File: src/rtl/mux_arb_pkg.sv
// Shared types and the round-robin pick helper for the 4-requester mux arbiter.
package mux_arb_pkg;

  localparam int N_REQ = 4;
  localparam int SEL_W = 2;

  typedef enum logic [0:0] {
    ST_IDLE  = 1'b0,
    ST_GRANT = 1'b1
  } state_e;

  typedef struct packed {
    logic             found;
    logic [SEL_W-1:0] idx;
  } pick_t;

  // Walk offsets high-to-low so the smallest offset from ptr wins.
  function automatic pick_t rr_pick(input logic [N_REQ-1:0] req,
                                    input logic [SEL_W-1:0] ptr);
    pick_t            res;
    logic [SEL_W-1:0] k;
    res.found = 1'b0;
    res.idx   = ptr;
    for (int i = N_REQ - 1; i >= 0; i--) begin
      k = ptr + SEL_W'(i);
      if (req[k]) begin
        res.found = 1'b1;
        res.idx   = k;
      end
    end
    return res;
  endfunction

endpackage

File: src/rtl/mux_4_to_1_bus.sv
// DATA_W-wide combinational 4:1 mux steered by the arbiter's registered select.
module mux_4_to_1_bus
  import mux_arb_pkg::*;
#(
  parameter int DATA_W = 8
) (
  input  logic [N_REQ*DATA_W-1:0] data_i,
  input  logic [SEL_W-1:0]        sel_i,
  output logic [DATA_W-1:0]       data_o
);

  always_comb begin
    case (sel_i)
      2'd0:    data_o = data_i[0*DATA_W +: DATA_W];
      2'd1:    data_o = data_i[1*DATA_W +: DATA_W];
      2'd2:    data_o = data_i[2*DATA_W +: DATA_W];
      2'd3:    data_o = data_i[3*DATA_W +: DATA_W];
      default: data_o = {DATA_W{1'b0}};
    endcase
  end

endmodule

File: src/rtl/mux_rr_arbiter.sv
// Round-robin arbiter owning the 4:1 datapath mux select; grants bounded bursts
// and forwards the selected requester over a valid/ready handshake.
module mux_rr_arbiter
  import mux_arb_pkg::*;
#(
  parameter int DATA_W    = 8,
  parameter int MAX_BURST = 4
) (
  input  logic                    i_clk,
  input  logic                    i_rst,
  input  logic [N_REQ-1:0]        i_req_valid,
  input  logic [N_REQ*DATA_W-1:0] i_req_data,
  output logic [N_REQ-1:0]        o_req_ready,
  output logic                    o_valid,
  output logic [DATA_W-1:0]       o_data,
  input  logic                    i_ready,
  output logic [SEL_W-1:0]        o_sel,
  output logic                    o_busy
);

  localparam logic [3:0] BURST_LIM = 4'(MAX_BURST);

  state_e           state_q, state_d;
  logic [SEL_W-1:0] sel_q, sel_d;
  logic [SEL_W-1:0] ptr_q, ptr_d;
  logic [3:0]       cnt_q, cnt_d;

  pick_t            pick_s;
  logic             busy_s;
  logic             sel_valid_s;
  logic             beat_s;
  logic [3:0]       cnt_inc_s;
  logic [DATA_W-1:0] mux_data_s;

  mux_4_to_1_bus #(.DATA_W(DATA_W)) u_mux (
    .data_i (i_req_data),
    .sel_i  (sel_q),
    .data_o (mux_data_s)
  );

  assign pick_s      = rr_pick(i_req_valid, ptr_q);
  assign busy_s      = (state_q == ST_GRANT);
  assign sel_valid_s = i_req_valid[sel_q];
  assign beat_s      = busy_s & sel_valid_s & i_ready;
  assign cnt_inc_s   = cnt_q + 4'd1;

  assign o_busy      = busy_s;
  assign o_sel       = sel_q;
  assign o_valid     = busy_s & sel_valid_s;
  assign o_data      = busy_s ? mux_data_s : {DATA_W{1'b0}};
  assign o_req_ready = (busy_s & i_ready) ? ({{(N_REQ-1){1'b0}}, 1'b1} << sel_q)
                                          : {N_REQ{1'b0}};

  // Next-state: grant on any request in IDLE; release on drop or full burst.
  always_comb begin
    state_d = state_q;
    sel_d   = sel_q;
    ptr_d   = ptr_q;
    cnt_d   = cnt_q;
    case (state_q)
      ST_IDLE: begin
        if (pick_s.found) begin
          sel_d   = pick_s.idx;
          cnt_d   = 4'd0;
          state_d = ST_GRANT;
        end else begin
          state_d = ST_IDLE;
        end
      end
      ST_GRANT: begin
        if (!sel_valid_s) begin
          state_d = ST_IDLE;
          ptr_d   = sel_q + 2'd1;
        end else if (beat_s) begin
          cnt_d = cnt_inc_s;
          if (cnt_inc_s == BURST_LIM) begin
            state_d = ST_IDLE;
            ptr_d   = sel_q + 2'd1;
          end else begin
            state_d = ST_GRANT;
          end
        end else begin
          state_d = ST_GRANT;
        end
      end
      default: begin
        state_d = ST_IDLE;
      end
    endcase
  end

  // Arbiter state, select, priority pointer and burst counter.
  always_ff @(posedge i_clk or posedge i_rst) begin
    if (i_rst) begin
      state_q <= ST_IDLE;
      sel_q   <= 2'd0;
      ptr_q   <= 2'd0;
      cnt_q   <= 4'd0;
    end else begin
      state_q <= state_d;
      sel_q   <= sel_d;
      ptr_q   <= ptr_d;
      cnt_q   <= cnt_d;
    end
  end

endmodule

File: config.mk
export PLATFORM = ihp-sg13g2
export DESIGN_NAME = mux_rr_arbiter
export DESIGN_NICKNAME = d
export VERILOG_FILES = /design/src/rtl/mux_arb_pkg.sv /design/src/rtl/mux_4_to_1_bus.sv /design/src/rtl/mux_rr_arbiter.sv
export SDC_FILE = /design/constraint.sdc
export NUM_CORES = 1
export LEC_CHECK = 0
export ABC_AREA = 0
export BUFFER_PORTS_ARGS = -buffer_cell sg13g2_buf_2
export CORE_UTILIZATION = 30
export CTS_CLUSTER_SIZE = 8
export DETAILED_ROUTE_END_ITERATION = 16
export GPL_ROUTABILITY_DRIVEN = 0
export MAX_ROUTING_LAYER = Metal4
export PLACE_DENSITY = 0.67
export SETUP_SLACK_MARGIN = 0.2
export SLEW_MARGIN = 25
export SYNTH_ARGS = -nofsm -noshare
export SYNTH_HDL_FRONTEND = slang
export SYNTH_SLANG_ARGS = --single-unit
File: constraint.sdc
create_clock -name i_clk -period 1.44 [get_ports i_clk]
set_clock_uncertainty 0.15 [all_clocks]
set_input_delay 0.216 -clock i_clk [delete_from_list [all_inputs] [get_ports i_clk]]
set_output_delay 0.216 -clock i_clk [all_outputs]
set_load 0.05 [all_outputs]
File: ihp-sg13g2_excerpts/config.mk
# Some lines of ihp-sg13g2/config.mk
# The design's config.mk overrides what is set with ?=.
export DONT_USE_CELLS += \
sg13g2_lgcp_1 \
sg13g2_sighold \
sg13g2_slgcp_1 \
sg13g2_dfrbp_2
export IO_PLACER_V ?= Metal2
export IO_PLACER_H ?= Metal3
export CORE_MARGIN ?= 17.5
export PLACE_DENSITY ?= 0.65
export MIN_ROUTING_LAYER    ?= Metal2
export MAX_ROUTING_LAYER    ?= Metal5
File: ihp-sg13g2_excerpts/tech.lef
# Some lines of ihp-sg13g2/lef/sg13g2_tech.lef
LAYER Metal2
  TYPE ROUTING ;
  DIRECTION VERTICAL ;
  PITCH 0.48 ;
  WIDTH 0.20 ;
END Metal2
LAYER Metal3
  TYPE ROUTING ;
  DIRECTION HORIZONTAL ;
  PITCH 0.42 ;
  WIDTH 0.20 ;
END Metal3
LAYER Metal4
  TYPE ROUTING ;
  DIRECTION VERTICAL ;
  PITCH 0.48 ;
  WIDTH 0.20 ;
END Metal4
LAYER Metal5
  TYPE ROUTING ;
  DIRECTION HORIZONTAL ;
  PITCH 0.42 ;
  WIDTH 0.20 ;
END Metal5
# Some lines of ihp-sg13g2/lef/sg13g2_stdcell.lef
SITE CoreSite
  CLASS CORE ;
  SIZE 0.48 BY 3.78 ;
END CoreSite
File: ihp-sg13g2_excerpts/setRC.tcl
# Some lines of ihp-sg13g2/setRC.tcl
# kohm/um and pF/um, for estimates until the routed wires are extracted.
set_layer_rc -layer Metal2 -resistance 2.53519E-03 -capacitance 1.69121E-04
set_layer_rc -layer Metal3 -resistance 1.54329E-03 -capacitance 1.82832E-04
set_layer_rc -layer Metal4 -resistance 6.31424E-04 -capacitance 1.66454E-04
set_layer_rc -layer Metal5 -resistance 6.84051E-04 -capacitance 8.57431E-05
set_wire_rc -signal -resistance 2.07259E-03 -capacitance 1.73072E-04
set_wire_rc -clock -resistance 2.48603E-03 -capacitance 1.44812E-04
File: ihp-sg13g2_excerpts/cells.lib
/* Excerpt of the cell library that the flow read, with its values unchanged. Cells: for some kinds
   of gate, the type with the most instances after synthesis of the first run. Some cells of the
   worst setup path after synthesis of the first run are included. Delay tables are given for some
   arcs of that path. Other cells, attributes and tables are omitted. */
/* ihp-sg13g2/lib/sg13g2_stdcell_typ_1p20V_25C.lib */
library (sg13g2_stdcell_typ_1p20V_25C) {
  delay_model : table_lookup;
  capacitive_load_unit (1,pf);
  leakage_power_unit : "1pW";
  time_unit : "1ns";
  voltage_unit : "1V";
  nom_temperature : 25;
  nom_voltage : 1.2;
  operating_conditions (sg13g2_stdcell_typ_1p20V_25C) {
    process : 1;
    temperature : 25;
    voltage : 1.2;
  }
  lu_table_template (TIMING_DELAY_7x7ds1) {
    variable_1 : input_net_transition;
    variable_2 : total_output_net_capacitance;
  }
  cell (sg13g2_buf_16) {
    area : 45.36;
    pin (X) {
      direction : "output";
      function : "A";
      timing () {
        related_pin : "A";
        timing_sense : positive_unate;
        timing_type : combinational;
        cell_rise (TIMING_DELAY_7x7ds1) {
          index_1 ("0.0186, 0.0966, 0.174, 0.3294, 0.6408, 1.263, 2.5074");
          index_2 ("0.001, 0.3744, 0.624, 1.0368, 1.728, 2.88, 4.8");
          values ( \
            "0.0559696, 0.129942, 0.174003, 0.246122, 0.366899, 0.567565, 0.901839", \
            "0.09361, 0.168776, 0.212744, 0.284899, 0.405533, 0.606663, 0.940961", \
            "0.118026, 0.195208, 0.238981, 0.311206, 0.431669, 0.632459, 0.966917", \
            "0.153532, 0.234971, 0.278392, 0.350112, 0.470125, 0.670778, 1.00496", \
            "0.20233, 0.294003, 0.336776, 0.408536, 0.527923, 0.72739, 1.06152", \
            "0.267844, 0.375442, 0.419163, 0.490642, 0.60992, 0.808407, 1.14129", \
            "0.357741, 0.487835, 0.534002, 0.609052, 0.728364, 0.926306, 1.25873" \
          );
        }
      }
    }
    pin (A) {
      direction : "input";
      capacitance : 0.0170499;
    }
  }
  cell (sg13g2_dfrbpq_1) {
    area : 48.9888;
    cell_leakage_power : 510.516;
    pin (Q) {
      direction : "output";
      function : "IQ";
      timing () {
        related_pin : "CLK";
        timing_sense : non_unate;
        timing_type : rising_edge;
        cell_rise (TIMING_DELAY_7x7ds1) {
          index_1 ("0.0186, 0.0966, 0.174, 0.3294, 0.6408, 1.263, 2.5074");
          index_2 ("0.001, 0.0234, 0.039, 0.0648, 0.108, 0.18, 0.3");
          values ( \
            "0.156312, 0.221556, 0.264872, 0.336742, 0.456284, 0.655461, 0.98727", \
            "0.193883, 0.259702, 0.303134, 0.374646, 0.494267, 0.693571, 1.02603", \
            "0.219552, 0.28525, 0.328671, 0.400172, 0.519756, 0.718981, 1.05283", \
            "0.258003, 0.323679, 0.367198, 0.438686, 0.558207, 0.75734, 1.0894", \
            "0.313349, 0.378983, 0.422406, 0.494019, 0.613563, 0.812697, 1.14462", \
            "0.389671, 0.455303, 0.498808, 0.570266, 0.689911, 0.889149, 1.22102", \
            "0.492522, 0.55849, 0.601935, 0.673454, 0.793027, 0.992345, 1.32417" \
          );
        }
      }
    }
    pin (CLK) {
      direction : "input";
      capacitance : 0.00276968;
    }
    pin (D) {
      direction : "input";
      capacitance : 0.00141962;
    }
    pin (RESET_B) {
      direction : "input";
      capacitance : 0.00508666;
    }
    ff (IQ,IQN) {
      clear : "RESET_B'";
      clocked_on : "CLK";
      next_state : "D";
    }
  }
  cell (sg13g2_inv_1) {
    area : 5.4432;
    cell_leakage_power : 63.0032;
    pin (Y) {
      direction : "output";
      function : "!(A)";
      timing () {
        related_pin : "A";
        timing_sense : negative_unate;
        timing_type : combinational;
        cell_fall (TIMING_DELAY_7x7ds1) {
          index_1 ("0.0186, 0.0966, 0.174, 0.3294, 0.6408, 1.263, 2.5074");
          index_2 ("0.001, 0.0234, 0.039, 0.0648, 0.108, 0.18, 0.3");
          values ( \
            "0.0198838, 0.0721482, 0.106608, 0.163526, 0.258838, 0.417664, 0.68239", \
            "0.0396842, 0.11785, 0.155482, 0.21366, 0.309006, 0.467732, 0.732414", \
            "0.0504068, 0.151895, 0.196172, 0.259858, 0.357974, 0.517016, 0.781368", \
            "0.0639681, 0.20284, 0.259958, 0.33725, 0.447722, 0.613551, 0.87889", \
            "0.0825663, 0.278092, 0.355484, 0.457674, 0.59548, 0.788178, 1.07181", \
            "0.10692, 0.382434, 0.493138, 0.633677, 0.820791, 1.06594, 1.40599", \
            "0.138582, 0.518518, 0.678865, 0.883179, 1.1421, 1.4823, 1.92415" \
          );
        }
      }
    }
    pin (A) {
      direction : "input";
      capacitance : 0.00286745;
    }
  }
  cell (sg13g2_mux4_1) {
    area : 38.1024;
    cell_leakage_power : 464.975;
    pin (X) {
      direction : "output";
      function : "(A0*(!S0*!S1))+(A1*(S0*!S1))+(A2*(!S0*S1))+(A3*(S0*S1))";
    }
    pin (A0) {
      direction : "input";
      capacitance : 0.0027824;
    }
    pin (A1) {
      direction : "input";
      capacitance : 0.00275974;
    }
    pin (A2) {
      direction : "input";
      capacitance : 0.00278105;
    }
    pin (A3) {
      direction : "input";
      capacitance : 0.00284281;
    }
    pin (S0) {
      direction : "input";
      capacitance : 0.00824878;
    }
    pin (S1) {
      direction : "input";
      capacitance : 0.00501805;
    }
  }
  cell (sg13g2_nor2_1) {
    area : 7.2576;
    cell_leakage_power : 82.9235;
    pin (Y) {
      direction : "output";
      function : "!(A+B)";
    }
    pin (A) {
      direction : "input";
      capacitance : 0.00304068;
    }
    pin (B) {
      direction : "input";
      capacitance : 0.00291906;
    }
  }
  cell (sg13g2_o21ai_1) {
    area : 9.072;
    cell_leakage_power : 126.64;
    pin (Y) {
      direction : "output";
      function : "!((A1+A2)*B1)";
    }
    pin (A1) {
      direction : "input";
      capacitance : 0.00337155;
    }
    pin (A2) {
      direction : "input";
      capacitance : 0.0033406;
    }
    pin (B1) {
      direction : "input";
      capacitance : 0.00320963;
    }
  }
}
==> Word-level counts from Yosys, hierarchy flattened <==
Index checks and enable logic that the tools add are counted.
{ "classes": {"add_sub_neg": 5, "magnitude_cmp": 5, "n_eq_ne": 9, "shifts": 1, "n_mux": 29, "bitwise": 4, "reduce_logical": 4} }
{ "op_table": {"columns": ["operator", "n"], "rows": [
  ["one-hot mux 8 bit (4 select lines)", 1],
  ["two-way mux 4 bit", 4],
  ["< comparator 2 x 3 -> 1 bit, second input constant", 5],
  ["two-way mux 3 bit", 4],
  ["binary-select mux 1 bit (select 2 bit)", 5],
  ["two-way mux 1 bit", 9],
  ["two-way mux 8 bit", 1],
  ["!= test 2 x 1 -> 1 bit, second input constant", 4],
  ["one-hot mux 4 bit (2 select lines)", 1],
  ["two-way mux 2 bit", 3],
  ["AND reduction 3 bit", 2],
  ["adder 2 x 1 -> 2 bit, second input constant", 2],
  ["adder 2 bit, second input constant", 2],
  ["adder 4 x 1 -> 4 bit, second input constant", 1],
  ["equality test 2 bit, second input constant", 2],
  ["equality test 4 x 3 -> 1 bit, second input constant", 1],
  ["left shift 1 x 2 -> 4 bit, first input constant", 1],
  ["AND 1 bit", 3],
  ["equality test 2 x 1 -> 1 bit, second input constant", 1],
  ["logical NOT 2 bit", 1],
  ["!= test 2 bit, second input constant", 1],
  ["one-hot mux 1 bit (2 select lines)", 1],
  ["AND reduction 2 bit", 1],
  ["inverter 1 bit", 1]
]} }
{ "totals": {"reg_bits": 9, "inputBits": 39, "word_cells": 61} }

==> Logic depth before layout (Yosys ltp) <==
Gate-level depths: netlist of the first run.
{ "logic_depth": {"depth_word": 9, "ltp_mapped": 5, "ltp_nobuf": 4} }

==> Cells and area by module <==
From an unflattened synthesis of the first run, not the netlist that was laid out.
{ "unflattened": {"cells_unflattened": 94, "hier_area_um2": 1562.2} }
{ "by_module_without_submodules": {"columns": ["module", "n_inst", "cells_per_inst", "area_each_um2"], "rows": [
  ["mux_rr_arbiter", 1, 84, 1202.9],
  ["mux_4_to_1_bus", 1, 10, 359.3]
]} }

==> Worst setup path before layout of the first run <==
No wires, ideal clock.
{ "synth_path": {"path_kind": "flip-flop to output port", "startpoint": "register sel_q[0] (netlist: o_sel[0])", "endpoint": "output o_req_ready[1]", "t_arrival_ps": 1247, "required_time_ps": 1074, "slack_ps": -173, "path_stages_with_launch": 5, "path_cell_list": "dfrbpq_1 > buf_16 > buf_2 > inv_1 > nor3_1"} }
{ "synth_between": {"elab_chain_len": 2} }
{ "synth_lines": {"columns": ["element", "line", "rtl"], "rows": [
  ["from (decl)", "mux_rr_arbiter.sv:24", "logic [SEL_W-1:0] sel_q, sel_d;"],
  ["from (signal assigned)", "mux_rr_arbiter.sv:101", "sel_q <= sel_d;"],
  ["left shift 1 x 2 -> 4 bit", "mux_rr_arbiter.sv:51", "assign o_req_ready = (busy_s & i_ready) ? ({{(N_REQ-1){1'b0}}, 1'b1} << sel_q)"],
  ["two-way mux 4 bit", "mux_rr_arbiter.sv:51", null],
  ["to (decl)", "mux_rr_arbiter.sv:13", "output logic [N_REQ-1:0] o_req_ready,"]
]} }
No other way between the ends.

==> Worst setup path in the final report of the first run <==
{ "layout_path": {"startpoint": "register sel_q[0] (netlist: o_sel[0])", "endpoint": "output o_data[4]"} }
{ "layout_between": {"elab_chain_len": 3, "word_cells_on_any_way": 6, "classes_between": "eq/ne (3); mux (2); reduce/logical (1)"} }
{ "layout_lines": {"columns": ["element", "line", "rtl"], "rows": [
  ["equality test 2 bit (tied with other cells)", "mux_4_to_1_bus.sv:13", "case (sel_i)"],
  ["one-hot mux 8 bit (4 select lines) (*)", "mux_4_to_1_bus.sv:13", null],
  ["two-way mux 8 bit (*)", "mux_rr_arbiter.sv:50", "assign o_data = busy_s ? mux_data_s : {DATA_W{1'b0}};"],
  ["to (decl)", "mux_rr_arbiter.sv:15", "output logic [DATA_W-1:0] o_data,"]
]} }
Every way passes the cells marked *; elsewhere a longest branch is shown, timed or not.

==> The excerpt's cells in the synthesized netlist of the first run <==
{ "synth_cells_by_type": {"columns": ["cell", "n", "area_um2"], "rows": [
  ["inv_1", 13, 70.8],
  ["nor2_1", 11, 79.8],
  ["dfrbpq_1", 9, 440.9],
  ["mux4_1", 9, 342.9],
  ["o21ai_1", 9, 81.6],
  ["buf_16", 1, 45.4],
  ["other types (16)", 42, 460.9],
  ["total", 94, 1522.3]
]} }

==> Worst setup path after synthesis of the first run, arc by arc <==
No wires, ideal clock.
{ "synth_path_start": {"path_kind": "flip-flop to output port", "launch_clock_arrival_ns": 0.0000} }
{ "synth_path_arcs": {"columns": ["cell", "arc", "edge_in_out", "input_slew_ns", "load_cap_pF", "arc_delay_ns", "out_arrival_ns"], "rows": [
  ["dfrbpq_1", "CLK->Q", "rise->rise", 0.0000, 0.0673, 0.3347, 0.3347],
  ["buf_16", "A->X", "rise->rise", 0.2792, 0.0523, 0.1531, 0.4878],
  ["buf_2", "A->X", "rise->rise", 0.0387, 0.0666, 0.1639, 0.6517],
  ["inv_1", "A->Y", "rise->fall", 0.1442, 0.0088, 0.0786, 0.7303],
  ["nor3_1", "B->Y", "fall->rise", 0.0560, 0.0500, 0.5171, 1.2474]
]} }
{ "synth_path_end": {"t_arrival_ns": 1.2474, "required_time_ns": 1.0740, "slack_ns": -0.1734} }

==> impl_metrics.toml, run 1 <==
[sta]
hold_viol_final = 0
worst_pin_slew_ns = 0.2608
fanout_violations = 0
timing.slew.headroom_pct = 89.60
setup_violations = 0
worst_slack_ns = 0.1398
timing.fmax_ghz = 0.7691
finalSetupTns_ns = 0
finalCritPeriodShare_pct = 90.29
fin_crit_ns = 1.300
maxSlewViolCount = 0
rsz0062_at_grt = "yes"

[routing]
wire_per_inst_um = 26.33
route.detailed.drc = 0
drt_pass1_iterations = 4
vias = 870
drt_first_iter_violations = 82
viasPerCell = 5.370
ant_nets = 0
wl_um = 4266

[hold_path]
holdCritPathClass = "primary input to async pin"

[power]
cellPowerDensity_mw_per_mm2 = 947.6
p_leak_nw = 171.4
ir_worst_vdd_v = 0.004949

[cts]
cts-root-buf = "buf_4"
clk_path_buf_depth = 2
cts_hold_buffers = 0
ctsHtreeMaxLevel = 1
cts_buffers = 3
clkTransAtPathRegs_ns = 0.04
clock_latency_ns = 0.16
clock_sinks = 9
cts_tree = "done"

[yosys]
ys_seq_elements = 9
ys.flop_type = "dfrbpq_1"
synth_nets = 133
synth-warning-count = 1
synth_area_mm2 = 0.001522
netlist_top_cells_area = "dfrbpq_1, mux4_1, mux2_1"
synth_common_cells = "inv_1, nor2_1, dfrbpq_1, mux4_1, o21ai_1"
ys_seq_area_share_pct = 28.96
yosysTopAreaCell = "dfrbpq_1"
yosysUniqueCellTypes = 22
synth.most_common_cell = "inv_1"
syn-instance-count = 94
yosys.area.top_type_share_pct = 28.96
avgSynthCellArea_um2 = 16.19

[global_route]
grt_pass1_vias = 894
antenna_found_initial = 0
grt_pass1_wl_um = 6019
grt_max_degree = 9
track_usage_pct = 6.928
overflow = 0

[floorplan]
start_util_pct = 31.71
die_h_um = 106.2
ioPinCount = 55
die_width_um = 106.2
tap_cells = 0
coreArea_mm2 = 0.004801
num_rows = 18
die-area_mm2 = 0.01129

[critical_path]
start_kind = "flop"
worst-setup-path-type = "flop to output pin"
arrival_ns = 0.93
cp-end-kind = "output pin"
required_ns = 1.07
worst-path-max-fanout = 8

[finish]
synthToLayoutAreaGrowth_pct = 53.16
layout-drive-gt1-share_pct = 48.15
diodes = 0
fin_nets = 202

[placed_design]
post-place-ws_ns = 0.2029
portBuffers = 54
hpwl_um = 3518

[run_status]
status = "finished, final reports clean"

[run]
cap_violations = 0
-- repair_timing --
item,4_1_cts,5_1_grt
setup buffers,4,4
setup endpoints to repair,14,18
pin swaps,1,3
gates resized for setup,26,3
-- logic make-up (layout without fill, tap and decap cells) --
group / count (synthesis) / count (layout) / synth area share (%)
AO/OA/AOI/OAI: 15 / 15 / 10.01
XOR/XNOR: 1 / 1 / 0.9535
buffers and inverters: 18 / 86 / 9.774
flip-flops: 9 / 9 / 28.96
multiplexers: 15 / 15 / 29.68
AND/OR/NAND/NOR: 36 / 36 / 20.62
-- metrics by stage --
step                      util [%]  power, mW  hold WS, ns  std cells  area, um^2
after floorplan                  -      1.527       0.1699         94        1568
after global placement       42.29      1.752       0.1793        150        2030
after detailed placement     42.29      1.770       0.1855        150        2030
after CTS                    47.54      2.170       0.1695        158        2283
after global routing         48.56      2.310       0.1712        162        2332
final                        48.56      2.209       0.1678        162        2332
-- sequential cells by signal, summed over array words and instances (netlist names) --
name / flops
cnt_q: 4
o_sel: 2
ptr_q: 2
o_busy: 1
-- layer usage --
layer   routed length, um  vias up  track usage [%]  part of all wire [%]
Metal5                  0        -                -                     0
Metal4                 63        0                0                   1.5
Metal3               1313       14            5.869                    31
Metal2               2889      375            15.26                    68
Metal1                  -      481                -                     -
-- path summary, 6_finish.rpt --
check / slack (ns) / depth (start not counted) / from / end
min in group i_clk: 0.18 / 3 / i_req_valid[3] / o_sel[0]$_DFFE_PP0P_
min: 0.17 / 2 / i_rst / cnt_q[2]$_DFFE_PP0P_
max: 0.14 / 4 / o_sel[0]$_DFFE_PP0P_ / o_data[4]
min reg2reg: 0.20 / 2 / o_sel[1]$_DFFE_PP0P_ / o_sel[1]$_DFFE_PP0P_
max in group asynchronous: 0.73 / 3 / i_rst / o_sel[0]$_DFFE_PP0P_
max reg2reg: 0.19 / 7 / o_sel[0]$_DFFE_PP0P_ / cnt_q[0]$_DFFE_PP0P_
-- power by group --
part / switching (mW) / internal (mW)
registers: 0.0747 / 0.468
clock network: 0.0607 / 0.0785
logic: 0.734 / 0.793
-- worst max-delay path: stages, from the launching register on --
cell	delay, ns
dfrbpq_2	0.25
buf_16	0.11
mux4_1	0.21
and2_2	0.10
buf_8	0.09
-- cell usage in the layout, fill, tap and decap left out, types with 2 or more instances in the layout --
cell      netlist  routed
buf_4           0       7
nor2_1         11       8
nand2_1         3       3
nor2_2          0       3
mux2_1          6       6
dfrbpq_2        0       3
nor3_2          0       2
nor4_1          3       3
buf_2           2      46
and2_1          8       3
buf_1           2       9
o21ai_1         9       9
a221oi_1        2       2
dfrbpq_1        9       6
nor2b_1         2       2
inv_1          13      14
and2_2          0       5
buf_8           0       9
a21oi_1         3       3
mux4_1          9       9
nand2b_1        3       3
-- area by class of cell --
type	instances	area, um^2
clock inverters	1	5.443
multi-input cells	67	967.1
inverters	13	70.76
repair buffers	69	798.3
fillers	296	2469
clock buffers	3	43.55
flip-flops and latches	9	446.3
(Power assumes the default switching activity.)
==> inputs of run 2 (changes only) <==
--- a/config.mk
+++ b/config.mk
@@ -13,6 +13,7 @@
 export GPL_ROUTABILITY_DRIVEN = 0
 export MAX_ROUTING_LAYER = Metal4
 export PLACE_DENSITY = 0.67
+export REMOVE_ABC_BUFFERS = 1
 export SETUP_SLACK_MARGIN = 0.2
 export SLEW_MARGIN = 25
 export SYNTH_ARGS = -nofsm -noshare
==> constraint.sdc (replaced) <==
create_clock -name i_clk -period 1.4 [get_ports i_clk]
set_clock_uncertainty 0.15 [all_clocks]
set_input_delay 0.21 -clock i_clk [delete_from_list [all_inputs] [get_ports i_clk]]
set_output_delay 0.21 -clock i_clk [all_outputs]
set_load 0.05 [all_outputs]
==> impl_metrics.toml, run 2 (same netlist as run 1, synthesis figures left out) <==
[global_route]
use_metal2_pct = 14.52
grt_max_degree = 9
overflow = 0
antenna_found_initial = 0
busiest_layer = "Metal2"
grt_pass1_wl_um = 5997
track_usage_pct = 6.745
use_metal4_pct = 0
grt_pass1_vias = 924
metal3_usage_pct = 5.968

[power]
power.total_mw = 2.249
clock_power_share_pct = 6.3
p_seq_share_pct = 24.4
p_leak_nw = 170.1
cellPowerDensity_mw_per_mm2 = 951.4
pwr-share-comb_pct = 69.3
p_int_mw = 1.372
power_switching_mw = 0.8769
switching_share_pct = 38.99
ir_worst_vdd_v = 0.003014

[cts]
clock_sinks = 9
clkTransAtPathRegs_ns = 0.04
clock_latency_ns = 0.17
ctsHtreeMaxLevel = 1
cts_tree = "done"
cts-root-buf = "buf_4"
clk_path_buf_depth = 2
cts_buffers = 3

[sta]
worst_slack_ns = 0.1300
fanout_violations = 0
maxSlewViolCount = 0
hold_viol_final = 0
timing.slew.headroom_pct = 90.16
setup_violations = 0
timing.fmax_ghz = 0.7874
finalCritPeriodShare_pct = 90.72
fin_crit_ns = 1.270
rsz0062_at_grt = "yes"
worst_pin_slew_ns = 0.2467

[finish]
fin_nets = 204
final_cell_mix = "buf_2, inv_1, buf_4, buf_8"
diodes = 0
regMostFlops = "cnt_q"
layout_commonest_cell = "buf_2"
synthToLayoutAreaGrowth_pct = 55.30
layout-drive-gt1-share_pct = 46.34
largest_reg_flops = 4
fin_cells = 164

[floorplan]
num_rows = 18
coreArea_mm2 = 0.004801
die_width_um = 106.2
ioPinCount = 55
die-area_mm2 = 0.01129
die_h_um = 106.2
tap_cells = 0
start_util_pct = 31.71

[critical_path]
worst-path-max-fanout = 8
worst-setup-path-type = "flop to output pin"
arrival_ns = 0.91
start_kind = "flop"
cp-end-kind = "output pin"
required_ns = 1.04

[placed_design]
post-place-ws_ns = 0.1285
hpwl_um = 3377
dp.cells = 151
portBuffers = 54

[routing]
viasPerCell = 5.287
drt_pass1_iterations = 4
ant_nets = 0
route.detailed.drc = 0
wl_um = 4036
wire_per_inst_um = 24.61
drt_first_iter_violations = 50
vias = 867

[run]
cap_violations = 0

[hold_path]
holdCritPathClass = "primary input to flop"

[run_status]
status = "finished, final reports clean"
[run 2: cell count changes in the layout (fill, tap and decap cells not counted), sizes merged]
| cell | before | now |
|---|---|---|
| buf | 72 | 74 |
[run 2: power groups by stage]
stage | logic [mW] | clock network [mW] | registers (mW)
5_1_grt | 1.64 | 0.156 | 0.563
4_1_cts | 1.48 | 0.146 | 0.552
3_3_place_gp | 1.22 | 0 | 0.556
3_5_place_dp | 1.23 | 0 | 0.563
6_report | 1.56 | 0.141 | 0.549
2_1_floorplan | 0.792 | 0 | 0.676
[run 2: worst max-delay path, cell delays in order (launching register included)]
cell and delay [ns]:
dfrbpq_2 0.22, buf_8 0.11, mux4_1 0.23, and2_1 0.08
buf_4 0.10
[run 2: final cells by class]
| cell class | instances | area, um^2 |
|---|---|---|
| Fill cell | 292 | 2437 |
| Multi-Input combinational cell | 67 | 965.3 |
| Timing Repair Buffer | 71 | 832.8 |
| Sequential cell | 9 | 444.5 |
| Inverter | 13 | 72.58 |
| Clock buffer | 3 | 43.55 |
| Clock inverter | 1 | 5.443 |
[run 2: through the flow]
step / area [um^2] / hold slack (ns) / setup TNS (ns) / util (%)
2_1_floorplan: 1444 / 0.1699 / -2.712 / -
3_3_place_gp: 2009 / 0.2037 / 0 / 41.84
3_5_place_dp: 2009 / 0.2133 / 0 / 41.84
4_1_cts: 2275 / 0.1433 / 0 / 47.39
5_1_grt: 2364 / 0.1950 / 0 / 49.24
6_report: 2364 / 0.1531 / 0 / 49.24
[run 2: worst paths after layout]
check                                startpoint              endpoint  slack, ns  cells past startpoint
max                        o_sel[0]$_DFFE_PP0P_             o_data[6]       0.13                      4
min                              i_req_valid[3]  o_sel[0]$_DFFE_PP0P_       0.15                      3
max reg2reg                o_sel[0]$_DFFE_PP0P_  ptr_q[0]$_DFFE_PP0P_       0.16                      5
min reg2reg                ptr_q[0]$_DFFE_PP0P_  ptr_q[0]$_DFFE_PP0P_       0.21                      1
max in group asynchronous                 i_rst      o_busy$_DFF_PP0_       0.70                      3
min in group asynchronous                 i_rst  cnt_q[0]$_DFFE_PP0P_       0.20                      2
[run 2: per-layer routing]
layer   wire length, um  up-vias
Metal1                -      489
Metal2             2680      366
Metal3             1278       12
Metal4               77        0
Metal5                0        -
[run 2: timing repair]
item,in CTS,in global routing
resized for setup,26,12
setup endpoints to repair,19,19
pin swaps,3,3
endpoints found under the hold margin,0,0
setup buffers,7,2
hold buffers,0,0
==> inputs of run 3 (changes only) <==
--- a/config.mk
+++ b/config.mk
@@ -8,13 +8,11 @@
 export ABC_AREA = 0
 export BUFFER_PORTS_ARGS = -buffer_cell sg13g2_buf_2
 export CORE_UTILIZATION = 30
-export CTS_CLUSTER_SIZE = 8
 export DETAILED_ROUTE_END_ITERATION = 16
 export GPL_ROUTABILITY_DRIVEN = 0
 export MAX_ROUTING_LAYER = Metal4
 export PLACE_DENSITY = 0.67
 export REMOVE_ABC_BUFFERS = 1
-export SETUP_SLACK_MARGIN = 0.2
 export SLEW_MARGIN = 25
 export SYNTH_ARGS = -nofsm -noshare
 export SYNTH_HDL_FRONTEND = slang
==> impl_metrics.toml, run 3 (same netlist as run 1, synthesis figures left out) <==
[global_route]
track_usage_pct = 6.561
antenna_found_initial = 0
use_metal4_pct = 0
metal3_usage_pct = 5.770
busiest_layer = "Metal2"
use_metal2_pct = 14.17
grt_max_degree = 9
grt_pass1_wl_um = 5846
grt_pass1_vias = 894
overflow = 0

[cts]
clock_sinks = 9
clock_latency_ns = 0.17
cts-root-buf = "buf_4"
clkTransAtPathRegs_ns = 0.04
cts_tree = "done"
cts_buffers = 3
clk_path_buf_depth = 2
ctsHtreeMaxLevel = 1

[power]
power_switching_mw = 0.8187
p_leak_nw = 178.6
pwr-share-comb_pct = 64.2
p_int_mw = 1.121
switching_share_pct = 42.20
p_seq_share_pct = 28.4
clock_power_share_pct = 7.4
cellPowerDensity_mw_per_mm2 = 931.2
ir_worst_vdd_v = 0.003730

[floorplan]
die-area_mm2 = 0.01129
start_util_pct = 31.71
die_width_um = 106.2
coreArea_mm2 = 0.004801
ioPinCount = 55
die_h_um = 106.2
num_rows = 18
tap_cells = 0

[routing]
vias = 836
route.detailed.drc = 0
ant_nets = 0
wl_metal3_um = 1246
metal4_length_um = 64
drt_first_iter_violations = 47
drt_pass1_iterations = 4
wire_per_inst_um = 24.68
viasPerCell = 5.291
wl_um = 3899
wirelength_metal2_um = 2588

[sta]
maxSlewViolCount = 0
finalCritPeriodShare_pct = 94.01
timing.slew.headroom_pct = 90.86
fin_crit_ns = 1.316
rsz0062_at_grt = "no"
whs_ns = 0.1511
fanout_violations = 0
worst_pin_slew_ns = 0.2292
hold_viol_final = 0
timing.fmax_ghz = 0.7598
setup_violations = 0

[critical_path]
worst-path-max-fanout = 8
cp-end-kind = "output pin"
start_kind = "flop"
worst-setup-path-type = "flop to output pin"
arrival_ns = 0.96
required_ns = 1.04

[placed_design]
hpwl_um = 3377
portBuffers = 54
dp.cells = 151
placed_cell_area_mm2 = 0.002009

[run]
cap_violations = 0

[finish]
largest_reg_flops = 4
nFillCells = 317
layout_commonest_cell = "buf_2"
fin_nets = 198
synthToLayoutAreaGrowth_pct = 36.83
final_cell_mix = "buf_2, inv_1, nor2_1"
diodes = 0
layout-drive-gt1-share_pct = 39.24
regMostFlops = "cnt_q"
fin_cells = 158
design_area_mm2 = 0.002083

[run_status]
status = "finished, final reports clean"

[hold_path]
holdCritPathClass = "primary input to flop"
run 3: worst paths after layout:
kind	from	end	cells after the start	slack, ns
max	o_sel[0]$_DFFE_PP0P_	o_data[6]	4	0.08
min	i_req_valid[3]	o_sel[0]$_DFFE_PP0P_	3	0.15
max reg2reg	o_sel[0]$_DFFE_PP0P_	cnt_q[1]$_DFFE_PP0P_	5	0.21
min reg2reg	o_sel[0]$_DFFE_PP0P_	o_sel[0]$_DFFE_PP0P_	2	0.21
max in group asynchronous	i_rst	o_busy$_DFF_PP0_	3	0.70
min in group asynchronous	i_rst	cnt_q[0]$_DFFE_PP0P_	2	0.20
run 3: final cells by class:
type                            count  area, um^2  area share, %
Multi-Input combinational cell     67       932.6          44.77
Sequential cell                     9       442.7          21.25
Clock inverter                      1       5.443         0.2613
Clock buffer                        3       43.55          2.091
Inverter                           13       70.76          3.397
Timing Repair Buffer               65       587.9          28.22
run 3: layer usage:
layer | share of wire, % | up-vias
Metal1 | - | 475
Metal5 | 0 | -
Metal2 | 66 | 351
Metal3 | 32 | 10
Metal4 | 1.6 | 0
run 3: power groups by stage:
stage,Clock (mW),Combinational (mW),Sequential (mW)
6_report,0.143,1.25,0.550
5_1_grt,0.156,1.33,0.565
4_1_cts,0.146,1.23,0.562
3_5_place_dp,0,1.23,0.563
3_3_place_gp,0,1.22,0.556
2_1_floorplan,0,0.792,0.676
run 3: what timing repair did:
item	CTS	global route
hold buffers	0	0
setup buffers	0	3
endpoints found under the setup margin	9	2
gates resized for setup	2	0
run 3: worst max-delay path: stages, from the launching register on:
cell and delay [ns]:
dfrbpq_2 0.24, buf_8 0.12, mux4_1 0.22, and2_1 0.08, buf_2 0.13
run 3: stage by stage:
step | util [%] | power (mW) | setup WS (ns) | TNS (ns)
floorplan | - | 1.468 | -0.3002 | -2.712
global placement | 41.84 | 1.774 | 0.1560 | 0
detailed placement | 41.84 | 1.795 | 0.1285 | 0
CTS | 42.93 | 1.942 | 0.03417 | 0
global route | 43.39 | 2.050 | 0.02196 | 0
finish | 43.39 | 1.940 | 0.08381 | 0
